**src/rtl/dispense_ctrl_if.sv**
```systemverilog
//------------------------------------------------------------------------------
// dispense_ctrl_if
// Bundles the request, sensor, actuator and status signals exchanged between
// the upstream vending logic / machine hardware (master side) and the
// dispense controller (slave side).
//
// Signals:
//   deliver_tea     master->slave  tea dispense request (level)
//   deliver_coffee  master->slave  coffee dispense request (level)
//   change          master->slave  return-one-coin request, qualified by a deliver
//   cup_sensor      master->slave  drop sensor, high when an item has landed
//   fault_clr       master->slave  operator fault clear
//   motor_tea       slave->master  tea motor drive
//   motor_coffee    slave->master  coffee motor drive
//   coin_return     slave->master  single-cycle coin-return pulse
//   busy            slave->master  controller is not idle
//   fault           slave->master  controller is in the fault state
//   tea_served      slave->master  successful tea dispenses (8 bit, saturating)
//   coffee_served   slave->master  successful coffee dispenses (8 bit, saturating)
//------------------------------------------------------------------------------
interface dispense_ctrl_if;
    logic       deliver_tea;
    logic       deliver_coffee;
    logic       change;
    logic       cup_sensor;
    logic       fault_clr;
    logic       motor_tea;
    logic       motor_coffee;
    logic       coin_return;
    logic       busy;
    logic       fault;
    logic [7:0] tea_served;
    logic [7:0] coffee_served;

    modport master (
        output deliver_tea, deliver_coffee, change, cup_sensor, fault_clr,
        input  motor_tea, motor_coffee, coin_return, busy, fault,
               tea_served, coffee_served
    );

    modport slave (
        input  deliver_tea, deliver_coffee, change, cup_sensor, fault_clr,
        output motor_tea, motor_coffee, coin_return, busy, fault,
               tea_served, coffee_served
    );
endinterface

```
**src/rtl/dispense_ctrl.sv**
```systemverilog
//------------------------------------------------------------------------------
// dispense_ctrl
// Drink dispense sequencer. Accepts a tea or coffee request while idle, drives
// the matching motor for MOTOR_CYCLES cycles, waits up to TIMEOUT_CYCLES cycles
// for the drop sensor, optionally pulses a coin return, and latches a fault
// when the item never lands. All outputs apart from the counters are Moore
// decodes of the registered state.
//
// Parameters:
//   MOTOR_CYCLES    motor drive length per dispense (1..255)
//   TIMEOUT_CYCLES  drop-confirmation wait limit (1..255)
//
// Ports:
//   clk   rising-edge clock
//   rst   synchronous, active-low reset
//   bus   dispense_ctrl_if.slave (requests/sensor in, motors/status out)
//
// Configuration:
//   DISPENSE_STATS_EN  when defined, tea_served/coffee_served count confirmed
//                      dispenses and saturate at 255; when undefined the
//                      counter registers are absent and both outputs are 0.
//------------------------------------------------------------------------------
module dispense_ctrl #(
    parameter int unsigned MOTOR_CYCLES   = 8,
    parameter int unsigned TIMEOUT_CYCLES = 32
) (
    input  logic           clk,
    input  logic           rst,
    dispense_ctrl_if.slave bus
);

    typedef enum logic [2:0] {
        IDLE,
        RUN_TEA,
        RUN_COFFEE,
        WAIT_DROP,
        COIN,
        FAULT
    } state_t;

    // Timer runs 0..N-1, so the terminal value is N-1.
    localparam logic [7:0] MOTOR_LAST   = 8'(MOTOR_CYCLES - 1);
    localparam logic [7:0] TIMEOUT_LAST = 8'(TIMEOUT_CYCLES - 1);

    state_t     state;
    logic [7:0] timer;
    logic       change_pending;

    always_ff @(posedge clk) begin
        if (!rst) begin
            state          <= IDLE;
            timer          <= '0;
            change_pending <= 1'b0;
        end else begin
            case (state)
                IDLE: begin
                    timer <= '0;
                    // Tea has priority; change is only meaningful with a request.
                    if (bus.deliver_tea) begin
                        state          <= RUN_TEA;
                        change_pending <= bus.change;
                    end else if (bus.deliver_coffee) begin
                        state          <= RUN_COFFEE;
                        change_pending <= bus.change;
                    end
                end

                RUN_TEA, RUN_COFFEE: begin
                    if (timer == MOTOR_LAST) begin
                        state <= WAIT_DROP;
                        timer <= '0;
                    end else begin
                        timer <= timer + 8'd1;
                    end
                end

                WAIT_DROP: begin
                    if (bus.cup_sensor) begin
                        state          <= change_pending ? COIN : IDLE;
                        change_pending <= 1'b0;
                        timer          <= '0;
                    end else if (timer == TIMEOUT_LAST) begin
                        // The item never landed: no count, no refund.
                        state          <= FAULT;
                        change_pending <= 1'b0;
                        timer          <= '0;
                    end else begin
                        timer <= timer + 8'd1;
                    end
                end

                COIN: begin
                    state <= IDLE;
                end

                FAULT: begin
                    if (bus.fault_clr) begin
                        state <= IDLE;
                    end
                end

                default: begin
                    state          <= IDLE;
                    timer          <= '0;
                    change_pending <= 1'b0;
                end
            endcase
        end
    end

    assign bus.motor_tea    = (state == RUN_TEA);
    assign bus.motor_coffee = (state == RUN_COFFEE);
    assign bus.coin_return  = (state == COIN);
    assign bus.busy         = (state != IDLE);
    assign bus.fault        = (state == FAULT);

`ifdef DISPENSE_STATS_EN
    function automatic logic [7:0] sat_inc(input logic [7:0] v);
        return (v == 8'hFF) ? v : v + 8'd1;
    endfunction

    logic [7:0] tea_cnt;
    logic [7:0] coffee_cnt;
    logic       item_coffee;

    always_ff @(posedge clk) begin
        if (!rst) begin
            tea_cnt     <= '0;
            coffee_cnt  <= '0;
            item_coffee <= 1'b0;
        end else begin
            // Remember the product on the accept edge; outside an accept the
            // value is overwritten before it is ever used.
            if (state == IDLE) begin
                item_coffee <= !bus.deliver_tea;
            end
            if (state == WAIT_DROP && bus.cup_sensor) begin
                if (item_coffee) begin
                    coffee_cnt <= sat_inc(coffee_cnt);
                end else begin
                    tea_cnt <= sat_inc(tea_cnt);
                end
            end
        end
    end

    assign bus.tea_served    = tea_cnt;
    assign bus.coffee_served = coffee_cnt;
`else
    assign bus.tea_served    = 8'd0;
    assign bus.coffee_served = 8'd0;
`endif

endmodule

```
**src/flat_wrapper.sv**
```systemverilog
// flat-port wrapper written by rule: the top's interface ports become plain ports
module dispense_ctrl_flat 
#(
    parameter int unsigned MOTOR_CYCLES   = 8,
    parameter int unsigned TIMEOUT_CYCLES = 32
)
  (clk, rst, bus_deliver_tea, bus_deliver_coffee, bus_change, bus_cup_sensor, bus_fault_clr, bus_motor_tea, bus_motor_coffee, bus_coin_return, bus_busy, bus_fault, bus_tea_served, bus_coffee_served);
  dispense_ctrl_if bus_i ();
  input  logic clk;
  input  logic rst;
  input wire logic [$bits(bus_i.deliver_tea)-1:0] bus_deliver_tea;
  input wire logic [$bits(bus_i.deliver_coffee)-1:0] bus_deliver_coffee;
  input wire logic [$bits(bus_i.change)-1:0] bus_change;
  input wire logic [$bits(bus_i.cup_sensor)-1:0] bus_cup_sensor;
  input wire logic [$bits(bus_i.fault_clr)-1:0] bus_fault_clr;
  output wire logic [$bits(bus_i.motor_tea)-1:0] bus_motor_tea;
  output wire logic [$bits(bus_i.motor_coffee)-1:0] bus_motor_coffee;
  output wire logic [$bits(bus_i.coin_return)-1:0] bus_coin_return;
  output wire logic [$bits(bus_i.busy)-1:0] bus_busy;
  output wire logic [$bits(bus_i.fault)-1:0] bus_fault;
  output wire logic [$bits(bus_i.tea_served)-1:0] bus_tea_served;
  output wire logic [$bits(bus_i.coffee_served)-1:0] bus_coffee_served;
  assign bus_i.deliver_tea = bus_deliver_tea;
  assign bus_i.deliver_coffee = bus_deliver_coffee;
  assign bus_i.change = bus_change;
  assign bus_i.cup_sensor = bus_cup_sensor;
  assign bus_i.fault_clr = bus_fault_clr;
  assign bus_motor_tea = bus_i.motor_tea;
  assign bus_motor_coffee = bus_i.motor_coffee;
  assign bus_coin_return = bus_i.coin_return;
  assign bus_busy = bus_i.busy;
  assign bus_fault = bus_i.fault;
  assign bus_tea_served = bus_i.tea_served;
  assign bus_coffee_served = bus_i.coffee_served;
  dispense_ctrl #(.MOTOR_CYCLES(MOTOR_CYCLES), .TIMEOUT_CYCLES(TIMEOUT_CYCLES)) u_core (.clk(clk), .rst(rst), .bus(bus_i));
endmodule
```
**config.mk**
```make
export PLATFORM = ihp-sg13g2
export DESIGN_NAME = dispense_ctrl_flat
export DESIGN_NICKNAME = d
export VERILOG_FILES = /design/src/rtl/dispense_ctrl_if.sv /design/src/rtl/dispense_ctrl.sv /design/src/flat_wrapper.sv
export SDC_FILE = /design/constraint.sdc
export NUM_CORES = 1
export LEC_CHECK = 0
export ABC_AREA = 1
export CAP_MARGIN = 20
export CORE_AREA = 22 22 85 88
export DETAILED_ROUTE_END_ITERATION = 16
export DIE_AREA = 0 0 107 110
export DONT_BUFFER_PORTS = 1
export PLACE_DENSITY = 0.49
export SYNTH_ARGS = -nofsm -noshare
export SYNTH_HDL_FRONTEND = slang
export SYNTH_SLANG_ARGS = --single-unit
```
**constraint.sdc**
```tcl
create_clock -name clk -period 1.5 [get_ports clk]
set_input_delay 0.075 -clock clk [delete_from_list [all_inputs] [get_ports clk]]
set_output_delay 0.075 -clock clk [all_outputs]
set_load 0.005 [all_outputs]
```
# --- Yosys cells after proc, flatten, opt, wreduce, memory -nomap -nowiden ---
# Index checks and enable logic that the tools add are counted.
totals:
  word_cells: 40
  register_bits: 12
classes:
  eq_ne: 11
  n_reduce_logical: 7
  n_bitwise: 1
  mux: 17
  add_sub_neg: 1
ops:
  columns: ["operator", "count"]
  rows:
  - ["$mux W8", 3]
  - ["$pmux W8 S3", 1]
  - ["$mux W3", 7]
  - ["$pmux W3 S4", 1]
  - ["$add A8 B1 Y8 const B", 1]
  - ["$eq A8 B3 Y1 const B", 1]
  - ["$eq A8 B5 Y1 const B", 1]
  - ["$eq A3 B2 Y1 const B", 2]
  - ["$eq A3 B3 Y1 const B", 2]
  - ["$mux W1", 4]
  - ["$reduce_and A4 Y1", 1]
  - ["$reduce_or A2 Y1", 2]
  - ["$reduce_or A4 Y1", 1]
  - ["$eq A3 B1 Y1 const B", 1]
  - ["$logic_not A3 Y1", 1]
  - ["$ne A3 B2 Y1 const B", 1]
  - ["$ne A3 B3 Y1 const B", 1]
  - ["$pmux W1 S3", 1]
  - ["$reduce_and A3 Y1", 1]
  - ["$reduce_bool A3 Y1", 1]
  - ["$ne A2 B1 Y1 const B", 1]
  - ["$ne A2 B2 Y1 const B", 1]
  - ["$not A1 Y1", 1]

# --- Longest topological paths before layout ---
# Gate-level depths: netlist (run 1).
logic_depth:
  ltp_word: 4
  depth_mapped: 9
  ltp_nobuf: 9

# --- Worst setup path before layout (run 1) ---
# Ideal clock, no wire load.
synth_path:
  path_kind: "register to register"
  from: "register u_core.state[1]"
  to: "register u_core.state[0]"
  stages_incl_launch_ff: 10
  synth_period_minus_slack_ns: 0.898
  setup_time_ns: 0.120
  t_required_ns: 1.380
  t_arrival_ns: 0.778
  path_slack_ns: 0.602
  cell_sequence: "dfrbpq_1 -> inv_4 -> nand2_2 -> nor2_1 -> nand2b_1 -> nand2_1 -> nor2_2 -> nand2_2 -> nand2_1 -> nor2b_1"
synth_lines:
  columns: ["item", "line_no", "source"]
  rows:
  - ["start: declaration", "dispense_ctrl.sv:45", "state_t state;"]
  - ["start signal: assignment", "dispense_ctrl.sv:79", "state <= change_pending ? COIN : IDLE;"]
  - ["$eq A3 B3 Y1 *", null, null]
  - ["net bus_fault", "flat_wrapper.sv:20", "output wire logic [$bits(bus_i.fault)-1:0] bus_fault;"]
  - ["$ne A2 B2 Y1 (no source line)", null, null]
  - ["$reduce_and A4 Y1 (no source line)", null, null]
# Mark *: on every way through the listed nets, which the timed path passes. The rest lies on a longest branch.
# A chain may end at the register's enable or synchronous reset.

# --- Final worst setup path (run 1) ---
layout_path:
  from: "register u_core.state[1]"
  to: "register u_core.state[1]"
# Same word-level chain as after synthesis.

==> results.md, run 1 <==
- Power per cell area: 587 mW/mm²
- Fin crit period: 1.12 ns
- Wl on Metal2: 1410 µm
- Sequential Area: 588 µm²
- Row cnt: 17
- CTS tree: built
- Crit Reg-Reg Startpoint: u_core.state[1]
- Cell leakage power: 155 nW
- Gate power share: 33.1%
- Final setup viols: 0
- Remaining Overflow, GRT: 0
- Clock transition at path regs: 0.07 ns
- Starting Density: 36.8%
- Cts bufs inserted: 3
- Area delta synth->final: 8.91%
- Total vias in the final route: 687
- Hold WC Path Type: input port to flip-flop
- Total Die Area: 0.0118 mm²
- Ant diodes: 0
- Clock root cell: buf_2
- Yosys reg bits: 12
- CP Class: flip-flop to flip-flop
- Power Internal: 0.657 mW
- Die X: 107 µm
- Total GRT Usage: 3.50%
- Critical path fanouts, max: 8
- GPL Wtd Cong: 0.504
- First-pass iteration count of the detailed router: 4
- Fin crit share: 74.5%
- Largest net degree at the start of global routing: 9
- Total Power: 0.950 mW
- Sw Ratio: 30.8%
- Remaining DRCs: 0
- Final Hold Fails: 0
- H-tree Lvls: 1
- Data required, critical path: 1.55 ns
- Die Ht: 110 µm
- Tapcell count: 0
- IO buf count: 0
- Worst setup slack after layout: 0.382 ns
- Post-DRT Antenna Nets: 0
- Max-cap violations: 0
- Clock share of power: 11.0%
- Seq/Total Area, Yosys: 39.6%
- Cell total after placement: 133
- Synth Cell Area: 0.00149 mm²
- Type of origin of the critical path: flip-flop
- Fraction of layout cells with a size suffix above 1: 7.97%
- CTS Buffer Depth: 2
- Fin. max-slew vios: 0
- Reg power frac: 56.0%
- Routed wire length: 2780 µm
- Yosys cell types: 23
- Num Clock Sinks: 12
- Crit path DAT: 1.16 ns
- Status: finished, final reports clean
- Number of fill cells in the layout: 262
- Initial antenna violation count: 0
- Routed wl Metal4: 66 µm
- Achievable frequency: 0.895 GHz
- Io pins: 28
- First-pass GRT wire length: 4290 µm
- Peak VDD IR: 4.64 mV
- Worst Hold Path EP: u_core.timer[4]
- Nature of the critical path endpoint: flip-flop
- DR WL Metal3: 1310 µm
- Hpwl dp: 2310 µm
- Post-route insts no fill: 138
- Final setup TNS: 0 ns
- Pre-CTS WS: 0.385 ns
- Worst skew pair latency: 0.17 ns
- Vias per cell: 4.98
- Synthesized instance count: 123
- Yosys warnings: 1
- Syn_area_per_cell: 12.1 µm²
- Nets: 147
- Most frequent cells in the layout: 20 x nand2_1, 17 x nor2_1, 16 x tielo
- Most common cell after layout, fill and taps aside: nand2_1
- Initial drt markers: 26
- Max-fanout violation count: 0
- Max_slew headroom: 90.1%
- Slew @ Worst Pin: 0.248 ns
- Vias in the first global route: 728
- Hold Crit Start: rst
- Psw: 0.293 mW
- Post-Route Skew: 0.000995 ns
- Reg2reg path depth: 9
- R2R Path End: u_core.state[1]
- RSZ-0062 raised after global routing: false
- Multi-input gate area: 675 µm²
- Share of the synthesized area in the top cell type: 39.6%
- Fin util: 40.1%
- CTS resizes: 0
- WL per Instance: 20.1 µm
- Core area: 0.00404 mm²
- R2R setup slack: 0.38 ns
- Synth area leaders: dfrbpq_1 40%, nand2_1 9.8%, nor2_1 8.3%
- Hold depth: 2
- Post-synth top area cell: dfrbpq_1
-- Yosys cell counts, drive strengths merged --
cell and n:
a221oi 1, inv 15, and2 1, buf 16, nand4 2, nand2b 2
tielo 1, nor3 5, nor2b 6, a21o 1, a21oi 3, nand2 23
nand3b 1, dfrbpq 12, xor2 1, nand3 8, o21ai 5, nor2 19
tiehi 1
-- power by group through the flow --
stage          clock network, mW  logic [mW]  registers [mW]
2_1_floorplan                  0       0.257           0.533
5_1_grt                    0.121       0.356           0.534
3_3_place_gp                   0       0.310           0.540
6_report                   0.104       0.314           0.532
4_1_cts                    0.111       0.315           0.531
3_5_place_dp                   0       0.309           0.541
-- how the worst max path moves through the flow --
stage	depth (start not counted)	slack, ns	end	start
2_1_floorplan	9	0.60	u_core.state[0]	u_core.state[1]
3_3_place_gp	9	0.39	u_core.state[0]	u_core.state[1]
3_5_place_dp	9	0.38	u_core.state[0]	u_core.state[1]
4_1_cts	9	0.37	u_core.state[0]	u_core.state[1]
5_1_grt	9	0.28	u_core.state[1]	u_core.state[1]
6_report	9	0.38	u_core.state[1]	u_core.state[1]
-- repair_timing --
item / in CTS / in global routing
hold buffers: 2 / 0
setup buffers: 0 / 0
setup endpoints to repair: 0 / 0
endpoints found under the hold margin: 5 / 0
-- worst max-delay path, stage by stage, from the launching register on --
cell and delay, ns:
dfrbpq_1 0.26, inv_4 0.06, nand2_2 0.12, nor2_1 0.16, nand2b_1 0.09, nand2_1 0.07
nor2b_1 0.05, nand2_1 0.04, nand2_1 0.06, a21oi_1 0.08
-- layout make-up --
cell class / count / area share [%]
sequential: 12 / 36.3
clock buffer: 3 / 1.68
inverter: 15 / 5.72
tie: 28 / 12.6
multi-input combinational: 78 / 41.7
timing repair buffer: 2 / 2.02
-- layer usage --
layer / part of all wire, % / up-vias / GRT usage [%]
Metal1: - / 382 / -
Metal2: 51 / 293 / 7.92
Metal3: 47 / 12 / 6.24
Metal4: 2.4 / 0 / 0
Metal5: 0 / - / 0
-- through the flow --
stage / hold slack, ns / instance area [µm²]
floorplan: 0.161 / 1670
global placement: 0.169 / 1560
detailed placement: 0.172 / 1560
CTS: 0.0713 / 1620
global route: 0.0834 / 1620
finish: 0.0806 / 1620
-- kinds of logic after synthesis --
logic type	after synthesis	synth area share (%)
AND/OR/NAND/NOR	67	37.7
buffers and inverters	31	14.0
flip-flops	12	39.6
AO/OA/AOI/OAI	10	6.72
other	2	0.977
XOR/XNOR	1	0.977
-- state kept, by name, summed over array words and instances (netlist names) --
signal                 cells
u_core.state               3
u_core.change_pending      1
u_core.timer               8
Power figures use the tool's default switching activity.
==> run 2: changes to the inputs <==
--- a/config.mk
+++ b/config.mk
@@ -11,7 +11,7 @@
 export DETAILED_ROUTE_END_ITERATION = 16
 export DIE_AREA = 0 0 107 110
 export DONT_BUFFER_PORTS = 1
-export PLACE_DENSITY = 0.49
+export PLACE_DENSITY = 0.51
 export SYNTH_ARGS = -nofsm -noshare
 export SYNTH_HDL_FRONTEND = slang
 export SYNTH_SLANG_ARGS = --single-unit
==> constraint.sdc (replaced) <==
create_clock -name clk -period 0.93 [get_ports clk]
set_input_delay 0.0465 -clock clk [delete_from_list [all_inputs] [get_ports clk]]
set_output_delay 0.0465 -clock clk [all_outputs]
set_load 0.005 [all_outputs]
==> run 2 against run 1 <==
Compared with the run above: the flow now finishes with violations (hold timing, setup timing); non-clock buffer count grew 39; highest routed layer unchanged; worst hold slack got worse by 0.13 ns; maximum frequency is 10% higher; design area is 23% higher; largest cell class unchanged; global-route usage increased by 0.37 points; register-to-register slack worse by 0.47 ns; clock power rose by 65%; worst setup slack worse by 0.47 ns; utilization up 9.0 points; sequential power rose by 60%; combinational power rose to 2.6 times the previous value; critical path type unchanged; sequential cell count unchanged.
==> results.md, run 2 (synthesized netlist as in run 1, its figures left out) <==
- Status: finished, violations left (was finished, final reports clean)
- Violated checks: hold timing, setup timing
- Post-DRT Antenna Nets: 0 (unchanged)
- Multi-input gate area: 719 µm² (was 675 µm²)
- Final Hold Fails: 5 (was 0)
- Hold WC Path Type: input port to flip-flop (unchanged)
- IO buf count: 0 (unchanged)
- Most frequent cells in the layout: 33 x buf_1, 17 x nand2_1, 16 x tielo (was 20 x nand2_1, 17 x nor2_1, 16 x tielo)
- Fin Hold WS: -0.0471 ns (was 0.0806 ns)
- Critical Path, Cell by Cell: buf_1 -> nand4_1 -> a21oi_1 -> nor2_1 -> nand2_1 -> nand2_1 -> a21oi_1 (was inv_4 -> nand2_2 -> nor2_1 -> nand2b_1 -> nand2_1 -> nor2b_1 -> nand2_1 -> nand2_1 -> a21oi_1)
- Initial antenna violation count: 0 (unchanged)
- Critical path fanouts, max: 5 (was 8)
- Hold_buf cts: 1 (was 2)
- GPL Wtd Cong: 0.513 (was 0.504)
- Fin crit period: 1.01 ns (was 1.12 ns)
- Crit path DAT: 1.06 ns (was 1.16 ns)
- First-pass iteration count of the detailed router: 4 (unchanged)
- Row cnt: 17 (unchanged)
- Slowest CP cell: dfrbpq_2 (was dfrbpq_1)
- Num Clock Sinks: 12 (unchanged)
- Number of fill cells in the layout: 254 (was 262)
- Max FFs per register: 8 (unchanged)
- Sw Ratio: 30.7% (was 30.8%)
- Tapcell count: 0 (unchanged)
- Initial drt markers: 27 (was 26)
- Max_slew headroom: 92.4% (was 90.1%)
- Core area: 0.00404 mm² (unchanged)
- Vias per cell: 4.61 (was 4.98)
- Fraction of layout cells with a size suffix above 1: 16.9% (was 7.97%)
- Ant diodes: 0 (unchanged)
- CTS Buffer Depth: 2 (unchanged)
- Clock root cell: buf_2 (unchanged)
- Nature of the critical path endpoint: flip-flop (unchanged)
- Peak VDD IR: 7.79 mV (was 4.64 mV)
- Cell leakage power: 134 nW (was 155 nW)
- Clock transition at path regs: 0.07 ns (about the same)
- Post-Route Skew: 0.00465 ns (was 0.000995 ns)
- Achievable frequency: 0.987 GHz (was 0.895 GHz)
- Data required, critical path: 0.98 ns (was 1.55 ns)
- Max-fanout violation count: 0 (unchanged)
- Reg2reg path depth: 7 (was 9)
- First-pass GRT wire length: 4880 µm (was 4290 µm)
- Largest net degree at the start of global routing: 8 (was 9)
- Type of origin of the critical path: flip-flop (unchanged)
- Power Internal: 1.27 mW (was 0.657 mW)
- Io pins: 28 (unchanged)
- Slew @ Worst Pin: 0.190 ns (was 0.248 ns)
- Gate power share: 44.0% (was 33.1%)
- H-tree Lvls: 1 (unchanged)
- Hpwl dp: 2620 µm (was 2310 µm)
- Routed wire length: 3100 µm (was 2780 µm)
- Fin. max-slew vios: 0 (unchanged)
- Fin util: 49.1% (was 40.1%)
- Fin crit share: 109% (was 74.5%)
- RSZ-0062 raised after global routing: true (was false)
- Nets: 186 (was 147)
- Sequential Area: 593 µm² (was 588 µm²)
- Most common cell after layout, fill and taps aside: buf_1 (was nand2_1)
- Starting Density: 36.8% (unchanged)
- Total vias in the final route: 816 (was 687)
- Reg power frac: 46.6% (was 56.0%)
- Max-cap violations: 0 (unchanged)
- Worst setup slack after layout: -0.0836 ns (was 0.382 ns)
- Vias in the first global route: 844 (was 728)
- Cts bufs inserted: 3 (unchanged)
- Psw: 0.560 mW (was 0.293 mW)
- Die X: 107 µm (unchanged)
- Total GRT Usage: 3.87% (was 3.50%)
- CTS tree: built (unchanged)
- CP Class: flip-flop to flip-flop (unchanged)
- Top Registers: u_core.timer: 8 flops, u_core.state: 3 flops, u_core.change_pending: 1 flops (unchanged)
- Clock share of power: 9.4% (was 11.0%)
- Remaining Overflow, GRT: 0 (unchanged)
- Remaining DRCs: 0 (unchanged)
- Final setup TNS: -0.581 ns (was 0 ns)
- Hold depth: 2 (unchanged)
- Die Ht: 110 µm (unchanged)
- Area delta synth->final: 33.5% (was 8.91%)
- Total Die Area: 0.0118 mm² (unchanged)
- Critical path's largest stage delay: 0.23 ns (was 0.26 ns)
- WL per Instance: 17.5 µm (was 20.1 µm)
- Worst skew pair latency: 0.17 ns (about the same)
- Most flop-heavy register: u_core.timer (unchanged)
- Power per cell area: 921 mW/mm² (was 587 mW/mm²)
- Final setup viols: 11 (was 0)
[run 2: cell count changes in the layout (fill, tap and decap cells not counted), sizes merged]
cell,before,now
buf,3,43
dlygate4sd3,2,1
[run 2: critical path, delay by kind of cell, from the launching register on]
family	cells	cell delay (ns)
flops	1	0.23
buf+inv	1	0.08
compound gates	2	0.22
simple gates	4	0.37
[run 2: layout make-up]
class / instances / share of cell area (%)
Inverter: 15 / 4.67
Timing Repair Buffer: 41 / 17.6
Multi-Input combinational cell: 78 / 36.2
Clock buffer: 3 / 1.37
Sequential cell: 12 / 29.9
Tie cell: 28 / 10.2
[run 2: worst paths after layout]
| kind | start | to | slack (ns) |
|---|---|---|---|
| worst max-delay path | u_core.state[1] | u_core.state[1] | -0.08 |
| worst min-delay path | rst | u_core.change_pending | -0.05 |
| worst max register to register | u_core.state[1] | u_core.state[1] | -0.08 |
| worst min register to register | u_core.change_pending | u_core.change_pending | 0.38 |
[run 2: power by group through the flow]
stage / combinational [mW] / sequential [mW] / clock, mW
floorplan: 0.414 / 0.860 / 0
global placement: 0.693 / 0.858 / 0
detailed placement: 0.697 / 0.858 / 0
CTS: 0.735 / 0.849 / 0.182
global route: 0.906 / 0.852 / 0.200
finish: 0.804 / 0.851 / 0.172
[run 2: metrics by stage]
| stage | cells | setup WS (ns) | power, mW | cell area (µm²) |
|---|---|---|---|---|
| finish | 177 | -0.0836 | 1.83 | 1980 |
| global placement | 167 | -0.0900 | 1.55 | 1840 |
| CTS | 174 | -0.0468 | 1.77 | 1940 |
| detailed placement | 167 | -0.0923 | 1.55 | 1840 |
| global route | 177 | -0.163 | 1.96 | 1980 |
| floorplan | 149 | 0.0317 | 1.27 | 1670 |
[run 2: timing repair]
item | 4_1_cts | 5_1_grt
pin swaps | 1 | 3
setup buffers | 3 | 3
setup endpoints to repair | 12 | 13
hold endpoints to repair | 6 | 5
resized for setup | 8 | 6
[run 2: layer usage]
metal,up-vias,track usage [%],routed length (µm)
Metal1,459,-,-
Metal5,-,0,0
Metal3,6,5.96,1320
Metal4,0,0,31
Metal2,351,9.97,1750
